--- src/rtl/dmem_lsu_if.sv ---
// dmem_lsu_if: the bus bundle of the load/store unit.
//   Request channel  : req_valid/req_ready handshake, req_we, req_funct3,
//                      req_addr (byte address), req_wdata (right-aligned).
//   Response channel : rsp_valid/rsp_ready handshake, rsp_rdata, rsp_err.
//   Memory port      : mem_we, mem_a (word index), mem_wd, mem_rd
//                      (combinational read data for mem_a).
// The slave modport is the unit itself; the master modport is its
// environment (the core's memory stage together with the data memory).
interface dmem_lsu_if;
  logic        req_valid;
  logic        req_ready;
  logic        req_we;
  logic [2:0]  req_funct3;
  logic [31:0] req_addr;
  logic [31:0] req_wdata;

  logic        rsp_valid;
  logic        rsp_ready;
  logic [31:0] rsp_rdata;
  logic        rsp_err;

  logic        mem_we;
  logic [31:0] mem_a;
  logic [31:0] mem_wd;
  logic [31:0] mem_rd;

  modport master (
    output req_valid, req_we, req_funct3, req_addr, req_wdata,
    output rsp_ready, mem_rd,
    input  req_ready, rsp_valid, rsp_rdata, rsp_err,
    input  mem_we, mem_a, mem_wd
  );

  modport slave (
    input  req_valid, req_we, req_funct3, req_addr, req_wdata,
    input  rsp_ready, mem_rd,
    output req_ready, rsp_valid, rsp_rdata, rsp_err,
    output mem_we, mem_a, mem_wd
  );
endinterface

--- src/rtl/dmem_lsu.sv ---
// dmem_lsu: load/store unit in front of a single-port, word-addressed data
// memory of MEM_SIZE 32-bit words.
//   clk   : rising-edge clock
//   reset : asynchronous, active-high
//   bus   : dmem_lsu_if.slave
//     req_*  byte-addressed RISC-V load/store request (valid/ready)
//     rsp_*  response with extended load data and error flag (valid/ready)
//     mem_*  word access to the data memory
// Loads take one memory cycle, word stores one write cycle, and byte or
// halfword stores a read cycle followed by a merged write cycle. Malformed
// requests (misaligned, out of range, illegal funct3) go straight to the
// response with rsp_err set and never touch the memory.
// Every output is a register, so nothing on req_* or rsp_ready reaches an
// output combinationally.
module dmem_lsu #(
  parameter int MEM_SIZE = 64
) (
  input  logic     clk,
  input  logic     reset,
  dmem_lsu_if.slave bus
);

  localparam logic [29:0] MEM_WORDS = 30'(MEM_SIZE);

  localparam logic [2:0] F3_B  = 3'b000;
  localparam logic [2:0] F3_H  = 3'b001;
  localparam logic [2:0] F3_W  = 3'b010;
  localparam logic [2:0] F3_BU = 3'b100;
  localparam logic [2:0] F3_HU = 3'b101;

  typedef enum logic [2:0] {
    IDLE,
    LOAD,
    STORE,
    RMW_RD,
    RMW_WR,
    RESP
  } state_t;

  state_t      state;
  logic [2:0]  funct3_q;
  logic [1:0]  lane_q;
  logic [15:0] wdata_q;

  logic        req_ready_q;
  logic        rsp_valid_q;
  logic [31:0] rsp_rdata_q;
  logic        rsp_err_q;
  logic        mem_we_q;
  logic [31:0] mem_a_q;
  logic [31:0] mem_wd_q;

  // Request legality: misaligned H/W access, word index beyond the memory,
  // reserved funct3 encodings, and unsigned sizes used with a store.
  function automatic logic req_error(input logic we, input logic [2:0] f3,
                                     input logic [31:0] addr);
    logic bad_f3;
    logic misaligned;
    logic out_of_range;
    bad_f3       = (f3 == 3'b011) || (f3 == 3'b110) || (f3 == 3'b111) ||
                   (we && f3[2]);
    misaligned   = ((f3[1:0] == 2'b01) && addr[0]) ||
                   ((f3[1:0] == 2'b10) && (addr[1:0] != 2'b00));
    out_of_range = (addr[31:2] >= MEM_WORDS);
    return bad_f3 || misaligned || out_of_range;
  endfunction

  // Pick the addressed byte/halfword out of a little-endian word and extend
  // it to 32 bits according to funct3.
  function automatic logic [31:0] load_extend(input logic [31:0] word,
                                              input logic [2:0] f3,
                                              input logic [1:0] lane);
    logic [31:0]        shifted;
    logic signed [7:0]  byte_s;
    logic signed [15:0] half_s;
    logic [31:0]        result;
    shifted = word >> {lane, 3'b000};
    byte_s  = shifted[7:0];
    half_s  = shifted[15:0];
    case (f3)
      F3_B:    result = {{24{byte_s[7]}}, byte_s};
      F3_H:    result = {{16{half_s[15]}}, half_s};
      F3_BU:   result = {24'h0, shifted[7:0]};
      F3_HU:   result = {16'h0, shifted[15:0]};
      default: result = word;
    endcase
    return result;
  endfunction

  // Replace the addressed byte (half=0) or halfword (half=1) of the old word
  // with the low bits of the store data; the other lanes pass through.
  function automatic logic [31:0] store_merge(input logic [31:0] old_word,
                                              input logic [15:0] wd,
                                              input logic half,
                                              input logic [1:0] lane);
    logic [31:0] mask;
    logic [31:0] data;
    mask = (half ? 32'h0000_FFFF : 32'h0000_00FF) << {lane, 3'b000};
    data = {16'h0, wd} << {lane, 3'b000};
    return (old_word & ~mask) | (data & mask);
  endfunction

  always_ff @(posedge clk or posedge reset) begin
    if (reset) begin
      state       <= IDLE;
      funct3_q    <= 3'b000;
      lane_q      <= 2'b00;
      wdata_q     <= 16'h0;
      req_ready_q <= 1'b1;
      rsp_valid_q <= 1'b0;
      rsp_rdata_q <= 32'h0;
      rsp_err_q   <= 1'b0;
      mem_we_q    <= 1'b0;
      mem_a_q     <= 32'h0;
      mem_wd_q    <= 32'h0;
    end else begin
      case (state)
        // Accept: latch the request and route it.
        IDLE: begin
          if (bus.req_valid) begin
            funct3_q    <= bus.req_funct3;
            lane_q      <= bus.req_addr[1:0];
            wdata_q     <= bus.req_wdata[15:0];
            mem_a_q     <= {2'b00, bus.req_addr[31:2]};
            req_ready_q <= 1'b0;
            rsp_rdata_q <= 32'h0;
            if (req_error(bus.req_we, bus.req_funct3, bus.req_addr)) begin
              rsp_err_q   <= 1'b1;
              rsp_valid_q <= 1'b1;
              state       <= RESP;
            end else begin
              rsp_err_q <= 1'b0;
              if (!bus.req_we) begin
                state <= LOAD;
              end else if (bus.req_funct3 == F3_W) begin
                // Full word: write straight away, no read needed.
                mem_we_q <= 1'b1;
                mem_wd_q <= bus.req_wdata;
                state    <= STORE;
              end else begin
                state <= RMW_RD;
              end
            end
          end
        end

        // Load: memory read data for the latched index is valid now.
        LOAD: begin
          rsp_rdata_q <= load_extend(bus.mem_rd, funct3_q, lane_q);
          rsp_valid_q <= 1'b1;
          state       <= RESP;
        end

        // Word store commits on this edge.
        STORE: begin
          mem_we_q    <= 1'b0;
          mem_wd_q    <= 32'h0;
          rsp_valid_q <= 1'b1;
          state       <= RESP;
        end

        // Sub-word store, read half: capture the old word already merged
        // with the new lane(s); mem_wd is the merge register.
        RMW_RD: begin
          mem_wd_q <= store_merge(bus.mem_rd, wdata_q, funct3_q[0], lane_q);
          mem_we_q <= 1'b1;
          state    <= RMW_WR;
        end

        // Sub-word store, write half commits on this edge.
        RMW_WR: begin
          mem_we_q    <= 1'b0;
          mem_wd_q    <= 32'h0;
          rsp_valid_q <= 1'b1;
          state       <= RESP;
        end

        // Response: hold until the core takes it.
        RESP: begin
          if (bus.rsp_ready) begin
            rsp_valid_q <= 1'b0;
            req_ready_q <= 1'b1;
            state       <= IDLE;
          end
        end

        default: begin
          mem_we_q    <= 1'b0;
          mem_wd_q    <= 32'h0;
          rsp_valid_q <= 1'b0;
          req_ready_q <= 1'b1;
          state       <= IDLE;
        end
      endcase
    end
  end

  assign bus.req_ready = req_ready_q;
  assign bus.rsp_valid = rsp_valid_q;
  assign bus.rsp_rdata = rsp_rdata_q;
  assign bus.rsp_err   = rsp_err_q;
  assign bus.mem_we    = mem_we_q;
  assign bus.mem_a     = mem_a_q;
  assign bus.mem_wd    = mem_wd_q;

endmodule

--- src/flat_wrapper.sv ---
// flat-port wrapper written by rule: the top's interface ports become plain ports
module dmem_lsu_flat 
#(
  parameter int MEM_SIZE = 64
)
  (clk, reset, bus_req_valid, bus_req_we, bus_req_funct3, bus_req_addr, bus_req_wdata, bus_rsp_ready, bus_mem_rd, bus_req_ready, bus_rsp_valid, bus_rsp_rdata, bus_rsp_err, bus_mem_we, bus_mem_a, bus_mem_wd);
  dmem_lsu_if bus_i ();
  input  logic clk;
  input  logic reset;
  input wire logic [$bits(bus_i.req_valid)-1:0] bus_req_valid;
  input wire logic [$bits(bus_i.req_we)-1:0] bus_req_we;
  input wire logic [$bits(bus_i.req_funct3)-1:0] bus_req_funct3;
  input wire logic [$bits(bus_i.req_addr)-1:0] bus_req_addr;
  input wire logic [$bits(bus_i.req_wdata)-1:0] bus_req_wdata;
  input wire logic [$bits(bus_i.rsp_ready)-1:0] bus_rsp_ready;
  input wire logic [$bits(bus_i.mem_rd)-1:0] bus_mem_rd;
  output wire logic [$bits(bus_i.req_ready)-1:0] bus_req_ready;
  output wire logic [$bits(bus_i.rsp_valid)-1:0] bus_rsp_valid;
  output wire logic [$bits(bus_i.rsp_rdata)-1:0] bus_rsp_rdata;
  output wire logic [$bits(bus_i.rsp_err)-1:0] bus_rsp_err;
  output wire logic [$bits(bus_i.mem_we)-1:0] bus_mem_we;
  output wire logic [$bits(bus_i.mem_a)-1:0] bus_mem_a;
  output wire logic [$bits(bus_i.mem_wd)-1:0] bus_mem_wd;
  assign bus_i.req_valid = bus_req_valid;
  assign bus_i.req_we = bus_req_we;
  assign bus_i.req_funct3 = bus_req_funct3;
  assign bus_i.req_addr = bus_req_addr;
  assign bus_i.req_wdata = bus_req_wdata;
  assign bus_i.rsp_ready = bus_rsp_ready;
  assign bus_i.mem_rd = bus_mem_rd;
  assign bus_req_ready = bus_i.req_ready;
  assign bus_rsp_valid = bus_i.rsp_valid;
  assign bus_rsp_rdata = bus_i.rsp_rdata;
  assign bus_rsp_err = bus_i.rsp_err;
  assign bus_mem_we = bus_i.mem_we;
  assign bus_mem_a = bus_i.mem_a;
  assign bus_mem_wd = bus_i.mem_wd;
  dmem_lsu #(.MEM_SIZE(MEM_SIZE)) u_core (.clk(clk), .reset(reset), .bus(bus_i));
endmodule
--- config.mk ---
export PLATFORM = asap7
export DESIGN_NAME = dmem_lsu_flat
export DESIGN_NICKNAME = d
export VERILOG_FILES = /design/src/rtl/dmem_lsu_if.sv /design/src/rtl/dmem_lsu.sv /design/src/flat_wrapper.sv
export SDC_FILE = /design/constraint.sdc
export NUM_CORES = 1
export LEC_CHECK = 0
export BUFFER_PORTS_ARGS = -buffer_cell BUFx2_ASAP7_75t_R
export CAP_MARGIN = 20
export CORE_MARGIN = 1
export CORE_UTILIZATION = 45
export CORNER = WC
export CTS_BUF_LIST = BUFx4_ASAP7_75t_R
export CTS_CLUSTER_DIAMETER = 5
export DETAILED_ROUTE_END_ITERATION = 16
export PLACE_DENSITY = 0.71
export SLEW_MARGIN = 20
export SYNTH_ARGS = -nofsm -noshare
export SYNTH_HDL_FRONTEND = slang
export SYNTH_SLANG_ARGS = --single-unit
--- constraint.sdc ---
# times in ps, capacitances in fF
create_clock -name clk -period 790 [get_ports clk]
set_clock_uncertainty 5 [all_clocks]
set_input_delay 0 -clock clk [delete_from_list [all_inputs] [get_ports clk]]
set_output_delay 0 -clock clk [all_outputs]
set_load 1 [all_outputs]
# ---- Word-level counts from Yosys, hierarchy flattened
# Index checks and enable logic that the tools add are counted.
# W data, S select, Z words.
dict set report op_classes {
  div 0
  bitwise_logic 7
  order_cmp 1
  addsub 0
  shift 3
  n_reduce_logical 22
  muxes 28
  eq_ne 20
  mul 0
}
# cell n
set ops {}
lappend ops {{$mux W32} 5}
lappend ops {{$pmux W32 S4} 1}
lappend ops {{$pmux W32 S3} 1}
lappend ops {{$and A32 B32 Y32} 2}
lappend ops {{$pmux W32 S2} 1}
lappend ops {{$not A32 Y32} 1}
lappend ops {{$or A32 B32 Y32} 1}
lappend ops {{$shl A16 B5 Y32} 1}
lappend ops {{$shl A32 B5 Y32} 1}
lappend ops {{$shr A32 B5 Y16} 1}
lappend ops {{$ge A30 B7 Y1 const B} 1}
lappend ops {{$eq A3 B3 Y1 const B} 6}
lappend ops {{$mux W16} 1}
lappend ops {{$eq A3 B2 Y1 const B} 4}
lappend ops {{$mux W3} 4}
lappend ops {{$pmux W3 S4} 1}
lappend ops {{$mux W1} 11}
lappend ops {{$ne A2 B2 Y1 const B} 4}
lappend ops {{$eq A3 B1 Y1 const B} 2}
lappend ops {{$logic_not A3 Y1} 2}
lappend ops {{$logic_or A1 B1 Y1} 6}
lappend ops {{$pmux W1 S3} 2}
lappend ops {{$reduce_and A2 Y1} 3}
lappend ops {{$reduce_and A5 Y1} 1}
lappend ops {{other kinds (12)} 18}
dict set report word_totals {
  latchBits 0
  reg_bits 122
  elab_cells 92
  ramBits 0
  romBits 0
  mem_count 0
  inputBits 104
}

# ---- Logic depth before layout (Yosys ltp)
# Gate-level depths: netlist (run 1).
dict set report logic_depth {
  ltp_word 9
  mapped_depth 8
  mapped_depth_nobuf 5
}

# ---- Worst setup path after synthesis (run 1)
# OpenSTA, ideal clock, no wires.
dict set report synth_timing {
  path_type {register -> register}
  startpoint {register u_core.state[0]}
  endpoint {register u_core.mem_we_q (netlist: u_core.bus.mem_we)}
  path_stages_with_launch 8
  t_arrival_ps 388.0
  slack_ps 363.0
  synth_period_minus_slack_ps 427.0
  path_buffers 2
  t_required_ps 751.0
  cell_sequence {DFFASRHQNx1 -> BUFx2 -> INVx1 -> AND2x2 -> OR3x1 -> OAI21x1 -> BUFx6f -> OA21x2}
}
dict set report synth_via {
  elab_chain_len 4
  elab_cells_between_ends 12
}
# item line_no
set synth_rtl {}
lappend synth_rtl {{from (decl)} dmem_lsu.sv:40} ;# state_t state;
lappend synth_rtl {{from (signal assigned)} dmem_lsu.sv:105} ;# state <= IDLE;
lappend synth_rtl {{from (signal assigned)} dmem_lsu.sv:130} ;# state <= RESP;
lappend synth_rtl {{from (signal assigned)} dmem_lsu.sv:134} ;# state <= LOAD;
lappend synth_rtl {{$eq A3 B1 Y1 / $eq A3 B3 Y1 (equally long branches)} dmem_lsu.sv:117} ;# case (state)
lappend synth_rtl {{$reduce_or A2 Y1 (no line)} --}
lappend synth_rtl {{$not A1 Y1 (no line)} --}
lappend synth_rtl {{$reduce_and A5 Y1 (no line)} --}
lappend synth_rtl {{to (signal assigned)} dmem_lsu.sv:113} ;# mem_we_q <= 1'b0;
lappend synth_rtl {{to (signal assigned)} dmem_lsu.sv:137} ;# mem_we_q <= 1'b1;
lappend synth_rtl {{to (signal assigned)} dmem_lsu.sv:156} ;# mem_we_q <= 1'b0;
lappend synth_rtl {{to (decl)} dmem_lsu.sv:49} ;# logic mem_we_q;
# Several ways; a longest one is shown, not always the timed one.
# A chain may end at the register's enable or synchronous reset.

# ---- Worst setup path in the final report (run 1)
dict set report layout_timing {
  startpoint {register u_core.state[0]}
  endpoint {register u_core.mem_wd_q[2] (netlist: u_core.bus.mem_wd[2])}
}
dict set report layout_via {
  elab_chain_len 4
  elab_cells_between_ends 12
}
# item line_no
set layout_rtl {}
lappend layout_rtl {{$eq A3 B1 Y1 / $eq A3 B3 Y1 (equally long branches)} dmem_lsu.sv:117}
lappend layout_rtl {{$reduce_or A2 Y1 (no line)} --}
lappend layout_rtl {{$not A1 Y1 (no line)} --}
lappend layout_rtl {{$reduce_and A5 Y1 (no line)} --}
lappend layout_rtl {{to (signal assigned)} dmem_lsu.sv:138} ;# mem_wd_q <= bus.req_wdata;
lappend layout_rtl {{to (signal assigned)} dmem_lsu.sv:165} ;# mem_wd_q <= store_merge(bus.mem_rd, wdata_q, funct3_q[0], lane_q);
lappend layout_rtl {{to (decl)} dmem_lsu.sv:51} ;# logic [31:0] mem_wd_q;
# Several ways; a longest one is shown, not always the timed one.

==> metrics.log, run 1 <==
[metrics] most frequent CP cell: BUFx2_ASAP7_75t_R
[metrics] YS warnings: 1
[metrics] net switching share of the total power: 0.390
[metrics] synthesized area divided by synthesized cell count: 0.135 µm²
[metrics] R2R setup slack: 185 ps
[metrics] gr usage total: 0.126
[metrics] per-cell via count in the routed design: 6.82
[metrics] reported max-cap violation count: 0
[metrics] Final period util: 0.766
[metrics] async set-or-reset flop fraction in the synthesized netlist: 1.00
[metrics] first-pass GRT wire length: approximately 5000 µm
[metrics] aggregate negative setup slack: 0 ps
[metrics] data required time of the critical path: slightly below 900 ps
[metrics] # IOs: ~200
[metrics] largest net degree at the start of global routing: 61
[metrics] endpoint kind of the worst setup timing path: register
[metrics] post-CTS setup buffer count: 0
[metrics] type of the setup path with the least slack: reg -> reg
[metrics] commonest cells in the netlist: INVx1_ASAP7_75t_R (129), DFFASRHQNx1_ASAP7_75t_R (122), AO21x1_ASAP7_75t_R (111)
[metrics] Most used DFF post-synth: DFFASRHQNx1_ASAP7_75t_R
[metrics] static leakage: approximately 1600 nW
[metrics] number of sinks on the clock net: approximately 120
[metrics] status: completed
[metrics] Setup violations, final: 0
[metrics] count of cell instances traversed by the critical path: 7
[metrics] Clock Tree Root: BUFx4_ASAP7_75t_R
[metrics] setup repair after global routing missed its margin: no
[metrics] Worst Tran Pin Value: around 250 ps
[metrics] list of cells traversed by the critical path: INVx1, AND3x1, BUFx2, AOI22x1, BUFx2, AOI21x1, BUFx2
[metrics] CTS tree: built
[metrics] Hold Vio Cnt, Final: 0
[metrics] H-tree levels: 4
[metrics] final weighted congestion in routability-driven placement: 0.587
[metrics] maximum number of buffers from clock root to sink: 2
[metrics] number of violations reported at the end of detailed-routing iteration 0: 284
[metrics] cell with the largest stage delay on the worst path: AND3x1_ASAP7_75t_R
[metrics] Post-DP Area: 127 µm²
[metrics] PwrDens: around 6000 mW/mm²
[metrics] Peak Freq: about 1700 MHz
[metrics] Initial Util: 0.461
[metrics] arrival time reported for the critical path endpoint: around 700 ps
[metrics] top-area cell type share of the netlist area: 0.431
[metrics] Clk pin slew, worst setup/hold paths: around 41 ps
[metrics] vias in the first global route: slightly above 9000
[metrics] floorplan core area: 233 µm²
[metrics] library cells used by synthesis: 36
[metrics] relative contribution of sequential cells to total power: 0.287
[metrics] growth of design area from synthesis to finish: 46.9%
[metrics] most instantiated library cell after synthesis: INVx1_ASAP7_75t_R
[metrics] sequential element share of the synthesized area: 0.431
[metrics] Final Routed Wirelength: between 3000 and 4000 µm
[metrics] total standard cell area after synthesis: about 110 µm²
[metrics] Die Area: about 300 µm²
[metrics] total number of vias: around 11000
[metrics] Pre-Repair DR Iteration Count: 4
[metrics] total number of placement rows: 56
[metrics] Post-DRT Antenna Nets: 0
[metrics] sum of net half-perimeters after detailed placement: 2170 µm
[metrics] routed length per instance: around 2.1 µm
[metrics] slew margin rel.: 0.233
[metrics] Antenna Cells: 0
[metrics] Logic pwr share: 0.598
[metrics] Worst VDD drop: ~2.7 mV
[metrics] R2R depth: 7
[metrics] worst hold slack after final layout: 4.20 ps
[metrics] shortest period the worst path allows: 605 ps
[metrics] number of DRC violations after detailed routing: 0
[metrics] Synth Instances: approximately 800
[metrics] clock latency of the later-clocked register in the worst-skew pair: 113 ps
[metrics] final layout net count: about 1500
[metrics] Worst Path Buf+Inv: 4
[metrics] die outline height: 17.4 µm
[metrics] share of cells above drive strength 1: 0.558
[metrics] delay contributed by the slowest stage of the critical path: 148 ps
[metrics] CTS Hold Bufs: approximately 240
[metrics] Net Sw Power: about 0.37 mW
[metrics] final max-slew violation count: 0
[metrics] horizontal die dimension: approximately 17 µm
[metrics] count of input and output buffers: roughly 200
[metrics] clock power share: 0.115
[metrics] biggest fanout along the worst timing path: 25
[metrics] number of buffers created by CTS: 17
[metrics] leading area contributor after synthesis: DFFASRHQNx1_ASAP7_75t_R
[metrics] Min-Delay Path Class: in -> reg
[metrics] post-route cell area: between 150 and 200 µm²
[metrics] Worst Hold Path Cells: 6
[metrics] residual overflow from global routing: 0
[metrics] kind of start point of the critical path: register
[metrics] cell types occupying the most area after synthesis: DFFASRHQNx1_ASAP7_75t_R (43%), AO21x1_ASAP7_75t_R (9.0%), OA21x2_ASAP7_75t_R (7.0%), INVx1_ASAP7_75t_R (5.3%), BUFx2_ASAP7_75t_R (5.0%)
[metrics] internal power component: roughly 0.57 mW
[metrics] crit-path leading delay family: buffers and inverters
[metrics] number of flip-flops and latches in the synthesized netlist: about 120
tightest hold or removal path: cells and delay by family:
kind            cells  cell delay [ps]
buf+inv             2               57
compound gates      3               62
simple gates        1               32
through the flow:
| stage | setup slack (ps) | power, mW | instances | utilization |
|---|---|---|---|---|
| 2_1_floorplan | 42.8 | 0.664 | 917 | - |
| 3_3_place_gp | 247 | 0.750 | 1170 | 0.542 |
| 3_5_place_dp | 241 | 0.757 | 1174 | 0.544 |
| 4_1_cts | 198 | 0.924 | 1449 | 0.640 |
| 5_1_grt | 169 | 0.979 | 1567 | 0.678 |
| 6_report | 185 | 0.945 | 1567 | 0.678 |
power by group through the flow:
stage / combinational (mW) / clock (mW) / sequential [mW]
2_1_floorplan: 0.403 / 0 / 0.262
3_3_place_gp: 0.477 / 0 / 0.274
3_5_place_dp: 0.482 / 0 / 0.275
4_1_cts: 0.545 / 0.109 / 0.271
5_1_grt: 0.591 / 0.114 / 0.274
6_report: 0.564 / 0.109 / 0.271
registers in the layout, summed over array words and instances, names as in the netlist:
signal and flops:
u_core.bus.mem_a 30, u_core.bus.rsp_err 1, u_core.bus.mem_wd 32, u_core.lane_q 2, u_core.state 3, u_core.bus.rsp_rdata 32
u_core.bus.rsp_valid 1, u_core.bus.req_ready 1, u_core.bus.mem_we 1, u_core.wdata_q 16, u_core.funct3_q 3
final timing paths:
| kind | end | start |
|---|---|---|
| min in group asynchronous | u_core.wdata_q[9] | reset |
| hold / removal | u_core.bus.rsp_rdata[11] | bus_mem_rd[19] |
| setup reg to reg | u_core.bus.mem_wd[2] | u_core.state[0] |
| hold reg to reg | u_core.bus.req_ready | u_core.bus.req_ready |
| setup / recovery | u_core.bus.mem_wd[2] | u_core.state[0] |
| max in group asynchronous | u_core.bus.req_ready | reset |
layout by cell type (no fill, tap or decap), types with 13 or more instances in the layout:
master	count
TIEHIx1_ASAP7_75t_R	122
AND2x2_ASAP7_75t_R	30
AND3x1_ASAP7_75t_R	13
NAND2x1_ASAP7_75t_R	18
AO32x1_ASAP7_75t_R	33
OA211x2_ASAP7_75t_R	41
OA21x2_ASAP7_75t_R	74
AO21x1_ASAP7_75t_R	111
BUFx2_ASAP7_75t_R	576
AO222x2_ASAP7_75t_R	16
OR2x2_ASAP7_75t_R	15
INVx1_ASAP7_75t_R	127
DFFASRHQNx1_ASAP7_75t_R	122
BUFx4_ASAP7_75t_R	17
NOR2x1_ASAP7_75t_R	18
AOI21x1_ASAP7_75t_R	21
layer usage:
layer	up-vias	wire length, µm	global-route usage
M4	136	457	0.0401
M5	0	127	0.0305
M1	3946	-	-
M6	0	0	0
M7	-	0	0
M3	944	1720	0.263
M2	5662	1030	0.280
cell families (layout without fill, tap and decap cells):
family,Yosys count,in the layout,synth area share
xor+xnor,1,1,0.00149
compound gates,343,343,0.352
fa+ha+maj,1,1,0.00122
flops,122,122,0.431
simple gates,118,118,0.105
buf+inv,208,746,0.109
other cells,2,124,0.000815
cell type report:
type	count	area [µm²]
fillers	1192	74.9
multi-input cells	463	49.3
flip-flops and latches	122	46.2
repair buffers	585	43.4
inverters	129	5.70
tie cells	124	5.42
well taps	112	3.27
clock inverters	15	2.65
clock buffers	17	1.74
Power figures use the tool's default switching activity.
==> run 2: changes to the inputs <==
==> constraint.sdc (replaced) <==
# times in ps, capacitances in fF
create_clock -name clk -period 593 [get_ports clk]
set_clock_uncertainty 5 [all_clocks]
set_input_delay 0 -clock clk [delete_from_list [all_inputs] [get_ports clk]]
set_output_delay 0 -clock clk [all_outputs]
set_load 1 [all_outputs]
==> metrics.log, run 2 (synthesized netlist as in run 1, its figures left out) <==
[metrics] die outline height: approximately 17 µm
[metrics] endpoint kind of the worst setup timing path: register
[metrics] count of input and output buffers: about 200
[metrics] kind of start point of the critical path: register
[metrics] type of the setup path with the least slack: reg -> reg
[metrics] growth of design area from synthesis to finish: 45.2%
[metrics] first-pass GRT wire length: 4890 µm
[metrics] vias in the first global route: approximately 9500
[metrics] Final Util: 0.670
[metrics] Worst VDD drop: around 2.6 mV
[metrics] share of cells above drive strength 1: 0.558
[metrics] reported max-cap violation count: 0
[metrics] list of cells traversed by the critical path: INVx1, OR3x1, AO221x1, AO32x1, BUFx2, AO21x2
[metrics] number of DRC violations after detailed routing: 0
[metrics] per-cell via count in the routed design: 6.91
[metrics] post-CTS setup buffer count: 0
[metrics] PwrDens: 8010 mW/mm²
[metrics] Antenna Cells: 0
[metrics] final critical-path setup slack: 31.1 ps
[metrics] final weighted congestion in routability-driven placement: ~0.60
[metrics] Peak Freq: around 1800 MHz
[metrics] number of sinks on the clock net: approximately 120
[metrics] aggregate negative setup slack: 0 ps
[metrics] worst hold slack after final layout: about 7.0 ps
[metrics] total number of placement rows: 56
[metrics] CTS tree: built
[metrics] sum of net half-perimeters after detailed placement: 2170 µm
[metrics] Final period util: 0.948
[metrics] setup repair after global routing missed its margin: no
[metrics] delay contributed by the slowest stage of the critical path: 136 ps
[metrics] most frequent standard cell in the layout excluding fill and tap cells: BUFx2_ASAP7_75t_R
[metrics] status: completed
[metrics] Hold Vio Cnt, Final: 0
[metrics] routed length per instance: 2.17 µm
[metrics] slew margin rel.: 0.323
[metrics] cell with the largest stage delay on the worst path: DFFASRHQNx1_ASAP7_75t_R
[metrics] Final Routed Wirelength: about 3400 µm
[metrics] data required time of the critical path: around 670 ps
[metrics] horizontal die dimension: between 15 and 20 µm
[metrics] DP Worst Slack: between 60 and 70 ps
[metrics] shortest period the worst path allows: around 560 ps
[metrics] clock latency of the later-clocked register in the worst-skew pair: approximately 110 ps
[metrics] largest net degree at the start of global routing: just under 70
[metrics] biggest fanout along the worst timing path: 16
[metrics] # IOs: 204
[metrics] Clk pin slew, worst setup/hold paths: 34 ps
[metrics] crit-path leading delay family: compound AO/OA/AOI/OAI gates
[metrics] H-tree levels: 4
[metrics] Post-DRT Antenna Nets: 0
[metrics] residual overflow from global routing: 0
[metrics] number of violations reported at the end of detailed-routing iteration 0: around 330
[metrics] Die Area: 304 µm²
[metrics] Initial Util: 0.461
[metrics] floorplan core area: between 200 and 250 µm²
[metrics] gr usage total: 0.125
[metrics] Worst Path Buf+Inv: 2
[metrics] commonest non-fill, non-tap cells in the layout: BUFx2_ASAP7_75t_R (577), INVx1_ASAP7_75t_R (127), DFFASRHQNx1_ASAP7_75t_R (122), TIEHIx1_ASAP7_75t_R (122), AO21x1_ASAP7_75t_R (111)
[metrics] Min-Delay Path Class: in -> reg
[metrics] total number of vias: about 11000
[metrics] final max-slew violation count: 0
[metrics] arrival time reported for the critical path endpoint: approximately 640 ps
[metrics] Worst Tran Pin Value: ~220 ps
[metrics] Setup violations, final: 0
[metrics] static leakage: approximately 1600 nW
[metrics] maximum number of buffers from clock root to sink: 2
[metrics] number of buffers created by CTS: 17
[metrics] Clock Tree Root: BUFx4_ASAP7_75t_R
[metrics] R2R setup slack: 31 ps
[metrics] Pre-Repair DR Iteration Count: 4
[metrics] final layout net count: between 1500 and 2000
-- run 2: final cells by class --
type | instances | area (µm²)
tie cells | 124 | 5.42
multi-input cells | 463 | 49.3
inverters | 129 | 5.72
fillers | 1144 | 76.8
clock buffers | 17 | 1.74
clock inverters | 14 | 1.25
well taps | 112 | 3.27
repair buffers | 585 | 42.9
flip-flops and latches | 122 | 46.2
-- run 2: timing repair --
item	4_1_cts	5_1_grt
hold buffers	244	113
endpoints found under the hold margin	188	93
endpoints found under the setup margin	0	0
-- run 2: stage by stage --
stage,instance area (µm²),instances,total power [mW]
2_1_floorplan,113,917,0.884
3_3_place_gp,127,1178,1.01
3_5_place_dp,127,1178,1.01
4_1_cts,148,1453,1.22
5_1_grt,156,1566,1.29
6_report,156,1566,1.25
-- run 2: report_power, final --
group          internal [mW]  switching, mW  leakage (nW)
Sequential             0.309         0.0467           287
Combinational          0.403          0.357          1260
Clock                 0.0500         0.0804          48.6
Total                  0.762          0.484          1590
-- run 2: layer usage --
metal	vias to the layer above	routed length [µm]	GRT usage
M7	-	0	0
M6	0	0	0
M5	2	133	0.0326
M4	146	471	0.0432
M3	1025	1750	0.261
M2	5698	1040	0.276
M1	3945	-	-
-- run 2: worst register-to-register path, stage delays in order (launching register included) --
cell and delay (ps):
DFFASRHQNx1_ASAP7_75t_R 136, INVx1_ASAP7_75t_R 86, OR3x1_ASAP7_75t_R 134, AO221x1_ASAP7_75t_R 78
AO32x1_ASAP7_75t_R 37, BUFx2_ASAP7_75t_R 30, AO21x2_ASAP7_75t_R 28
-- run 2: worst paths after layout --
path                                      startpoint                    end  depth (start not counted)
max in group asynchronous                      reset     u_core.funct3_q[0]                          8
worst max register to register      u_core.lane_q[1]  u_core.bus.mem_wd[17]                          6
worst max-delay path                u_core.lane_q[1]  u_core.bus.mem_wd[17]                          6
min in group asynchronous                      reset   u_core.bus.req_ready                          7
worst min-delay path               bus_req_funct3[1]     u_core.funct3_q[1]                          5
worst min register to register  u_core.bus.req_ready   u_core.bus.req_ready                          1
==> run 3: changes to the inputs <==
--- a/config.mk
+++ b/config.mk
@@ -13,7 +13,7 @@
 export CTS_BUF_LIST = BUFx4_ASAP7_75t_R
 export CTS_CLUSTER_DIAMETER = 5
 export DETAILED_ROUTE_END_ITERATION = 16
-export PLACE_DENSITY = 0.71
+export PLACE_DENSITY = 0.74
 export SLEW_MARGIN = 20
 export SYNTH_ARGS = -nofsm -noshare
 export SYNTH_HDL_FRONTEND = slang
==> constraint.sdc (replaced) <==
# times in ps, capacitances in fF
create_clock -name clk -period 499 [get_ports clk]
set_clock_uncertainty 5 [all_clocks]
set_input_delay 0 -clock clk [delete_from_list [all_inputs] [get_ports clk]]
set_output_delay 0 -clock clk [all_outputs]
set_load 1 [all_outputs]
==> metrics.log, run 3 (synthesized netlist as in run 1, its figures left out) <==
[metrics] status: completed
[metrics] HP Start: bus_mem_rd[19]
[metrics] length of routed M4 wiring: 476 µm
[metrics] routed length per instance: about 2.2 µm
[metrics] multi-input combinational cell area: ~49 µm²
[metrics] total placed cells including tap cells: ~1200
[metrics] FILL cells: 1097
[metrics] Initial Util: 0.461
[metrics] final weighted congestion in routability-driven placement: roughly 0.60
[metrics] R2R setup slack: 18 ps
[metrics] commonest non-fill, non-tap cells in the layout: BUFx2_ASAP7_75t_R (571), INVx1_ASAP7_75t_R (127), DFFASRHQNx1_ASAP7_75t_R (122), TIEHIx1_ASAP7_75t_R (122), AO21x1_ASAP7_75t_R (111)
[metrics] worst r2r dst: u_core.bus.mem_wd[3]
[metrics] number of DRC violations after detailed routing: 0
[metrics] first-pass GRT wire length: just under 5000 µm
[metrics] Min-Delay Path Class: in -> reg
[metrics] PwrDens: 9530 mW/mm²
[metrics] horizontal die dimension: roughly 17 µm
[metrics] M2 Routed Length: 1030 µm
[metrics] share of cells above drive strength 1: 0.560
[metrics] static leakage: roughly 1600 nW
[metrics] per-cell via count in the routed design: ~6.9
[metrics] count of input and output buffers: between 200 and 250
[metrics] Clk pin slew, worst setup/hold paths: 38 ps
[metrics] end point of the most critical hold path: u_core.bus.rsp_rdata[11]
[metrics] Clock Tree Root: BUFx4_ASAP7_75t_R
[metrics] CTS tree: built
[metrics] Setup violations, final: 0
[metrics] H-tree levels: 4
[metrics] Register Area: around 46 µm²
[metrics] setup repair after global routing missed its margin: no
[metrics] type of the setup path with the least slack: reg -> reg
[metrics] kind of start point of the critical path: register
[metrics] Final period util: 0.963
[metrics] final instance count without filler cells: 1570
[metrics] number of buffers created by CTS: 17
[metrics] biggest fanout along the worst timing path: 32
[metrics] final max-slew violation count: 0
[metrics] arrival time reported for the critical path endpoint: around 560 ps
[metrics] total number of vias: 10900
[metrics] vias in the first global route: around 9500
[metrics] gr usage total: 0.126
[metrics] Pre-Repair DR Iteration Count: 4
[metrics] Die Area: just over 300 µm²
[metrics] residual overflow from global routing: 0
[metrics] total number of placement rows: 56
[metrics] reported max-cap violation count: 0
[metrics] Final Routed Wirelength: roughly 3400 µm
[metrics] clock latency of the later-clocked register in the worst-skew pair: between 100 and 150 ps
[metrics] aggregate negative setup slack: 0 ps
[metrics] largest net degree at the start of global routing: 69
[metrics] shortest period the worst path allows: around 480 ps
[metrics] # IOs: about 200
[metrics] sum of net half-perimeters after detailed placement: 2140 µm
[metrics] R2R depth: 8
[metrics] Post-DRT Antenna Nets: 0
[metrics] total length of routed M3 wires: ~1800 µm
[metrics] maximum number of buffers from clock root to sink: 2
[metrics] Peak Freq: ~2100 MHz
[metrics] growth of design area from synthesis to finish: 46.6%
[metrics] Worst R2R Start: u_core.state[1]
[metrics] Worst Hold Path Cells: 6
[metrics] Hold Vio Cnt, Final: 0
[metrics] most frequent standard cell in the layout excluding fill and tap cells: BUFx2_ASAP7_75t_R
[metrics] Worst VDD drop: between 3 and 4 mV
[metrics] Antenna Cells: 0
[metrics] Worst Tran Pin Value: about 190 ps
[metrics] data required time of the critical path: ~580 ps
[metrics] slew margin rel.: 0.409
[metrics] die outline height: roughly 17 µm
[metrics] endpoint kind of the worst setup timing path: register
[metrics] number of violations reported at the end of detailed-routing iteration 0: around 270
[metrics] floorplan core area: between 200 and 250 µm²
[metrics] number of sinks on the clock net: about 120
[metrics] final layout net count: ~1500
## run 3: stage by stage
stage	hold WS [ps]	worst slack, ps	power [mW]	utilization	cell area [µm²]
after floorplan	-3.94	72.0	1.05	-	113
after detailed placement	29.4	36.5	1.20	0.546	127
after global placement	29.4	45.6	1.20	0.546	127
after CTS	-61.1	8.88	1.46	0.640	149
final	2.49	18.3	1.50	0.677	157
after global routing	0.818	5.42	1.55	0.677	157
## run 3: layout make-up
cell class                      instances  area share
Clock inverter                         15      0.0143
Tie cell                              124      0.0345
Multi-Input combinational cell        463       0.313
Timing Repair Buffer                  588       0.276
Sequential cell                       122       0.294
Tap cell                              112      0.0207
Inverter                              129      0.0363
Clock buffer                           17      0.0110
## run 3: where the power goes
group / switching, mW / leakage (nW) / internal [mW]
clock network: 0.103 / 51.2 / 0.0616
logic: 0.428 / 1270 / 0.486
registers: 0.0533 / 287 / 0.366
total: 0.585 / 1610 / 0.914
## run 3: worst max path at each step
stage / start / endpoint / slack, ps / cells past startpoint
after floorplan: u_core.state[0] / u_core.bus.mem_we / 72 / 7
after global placement: u_core.lane_q[0] / u_core.bus.mem_wd[17] / 46 / 4
after detailed placement: u_core.lane_q[1] / u_core.bus.mem_wd[17] / 37 / 5
final: u_core.state[1] / u_core.bus.mem_wd[3] / 18 / 8
after CTS: u_core.lane_q[1] / u_core.bus.mem_wd[18] / 9 / 6
after global routing: u_core.state[1] / u_core.bus.mem_wd[1] / 5 / 8
## run 3: worst max-delay path: stages (launching register included)
cell and delay, ps:
DFFASRHQNx1_ASAP7_75t_R 115, BUFx2_ASAP7_75t_R 65, INVx1_ASAP7_75t_R 21, AND3x1_ASAP7_75t_R 37
BUFx3_ASAP7_75t_R 76, AOI22x1_ASAP7_75t_R 36, BUFx2_ASAP7_75t_R 43, AOI21x1_ASAP7_75t_R 17
BUFx2_ASAP7_75t_R 30
## run 3: repair_timing
item	CTS	global route
endpoints found under the setup margin	0	7
setup buffers	0	1
endpoints found under the hold margin	189	91
hold buffers	245	113
## run 3: layer usage
| layer | part of all wire | track usage | vias to the layer above |
|---|---|---|---|
| M7 | 0 | 0 | - |
| M6 | 0 | 0 | 0 |
| M5 | 0.042 | 0.0393 | 0 |
| M4 | 0.14 | 0.0415 | 152 |
| M3 | 0.51 | 0.262 | 1025 |
| M2 | 0.30 | 0.273 | 5749 |
| M1 | - | - | 3952 |
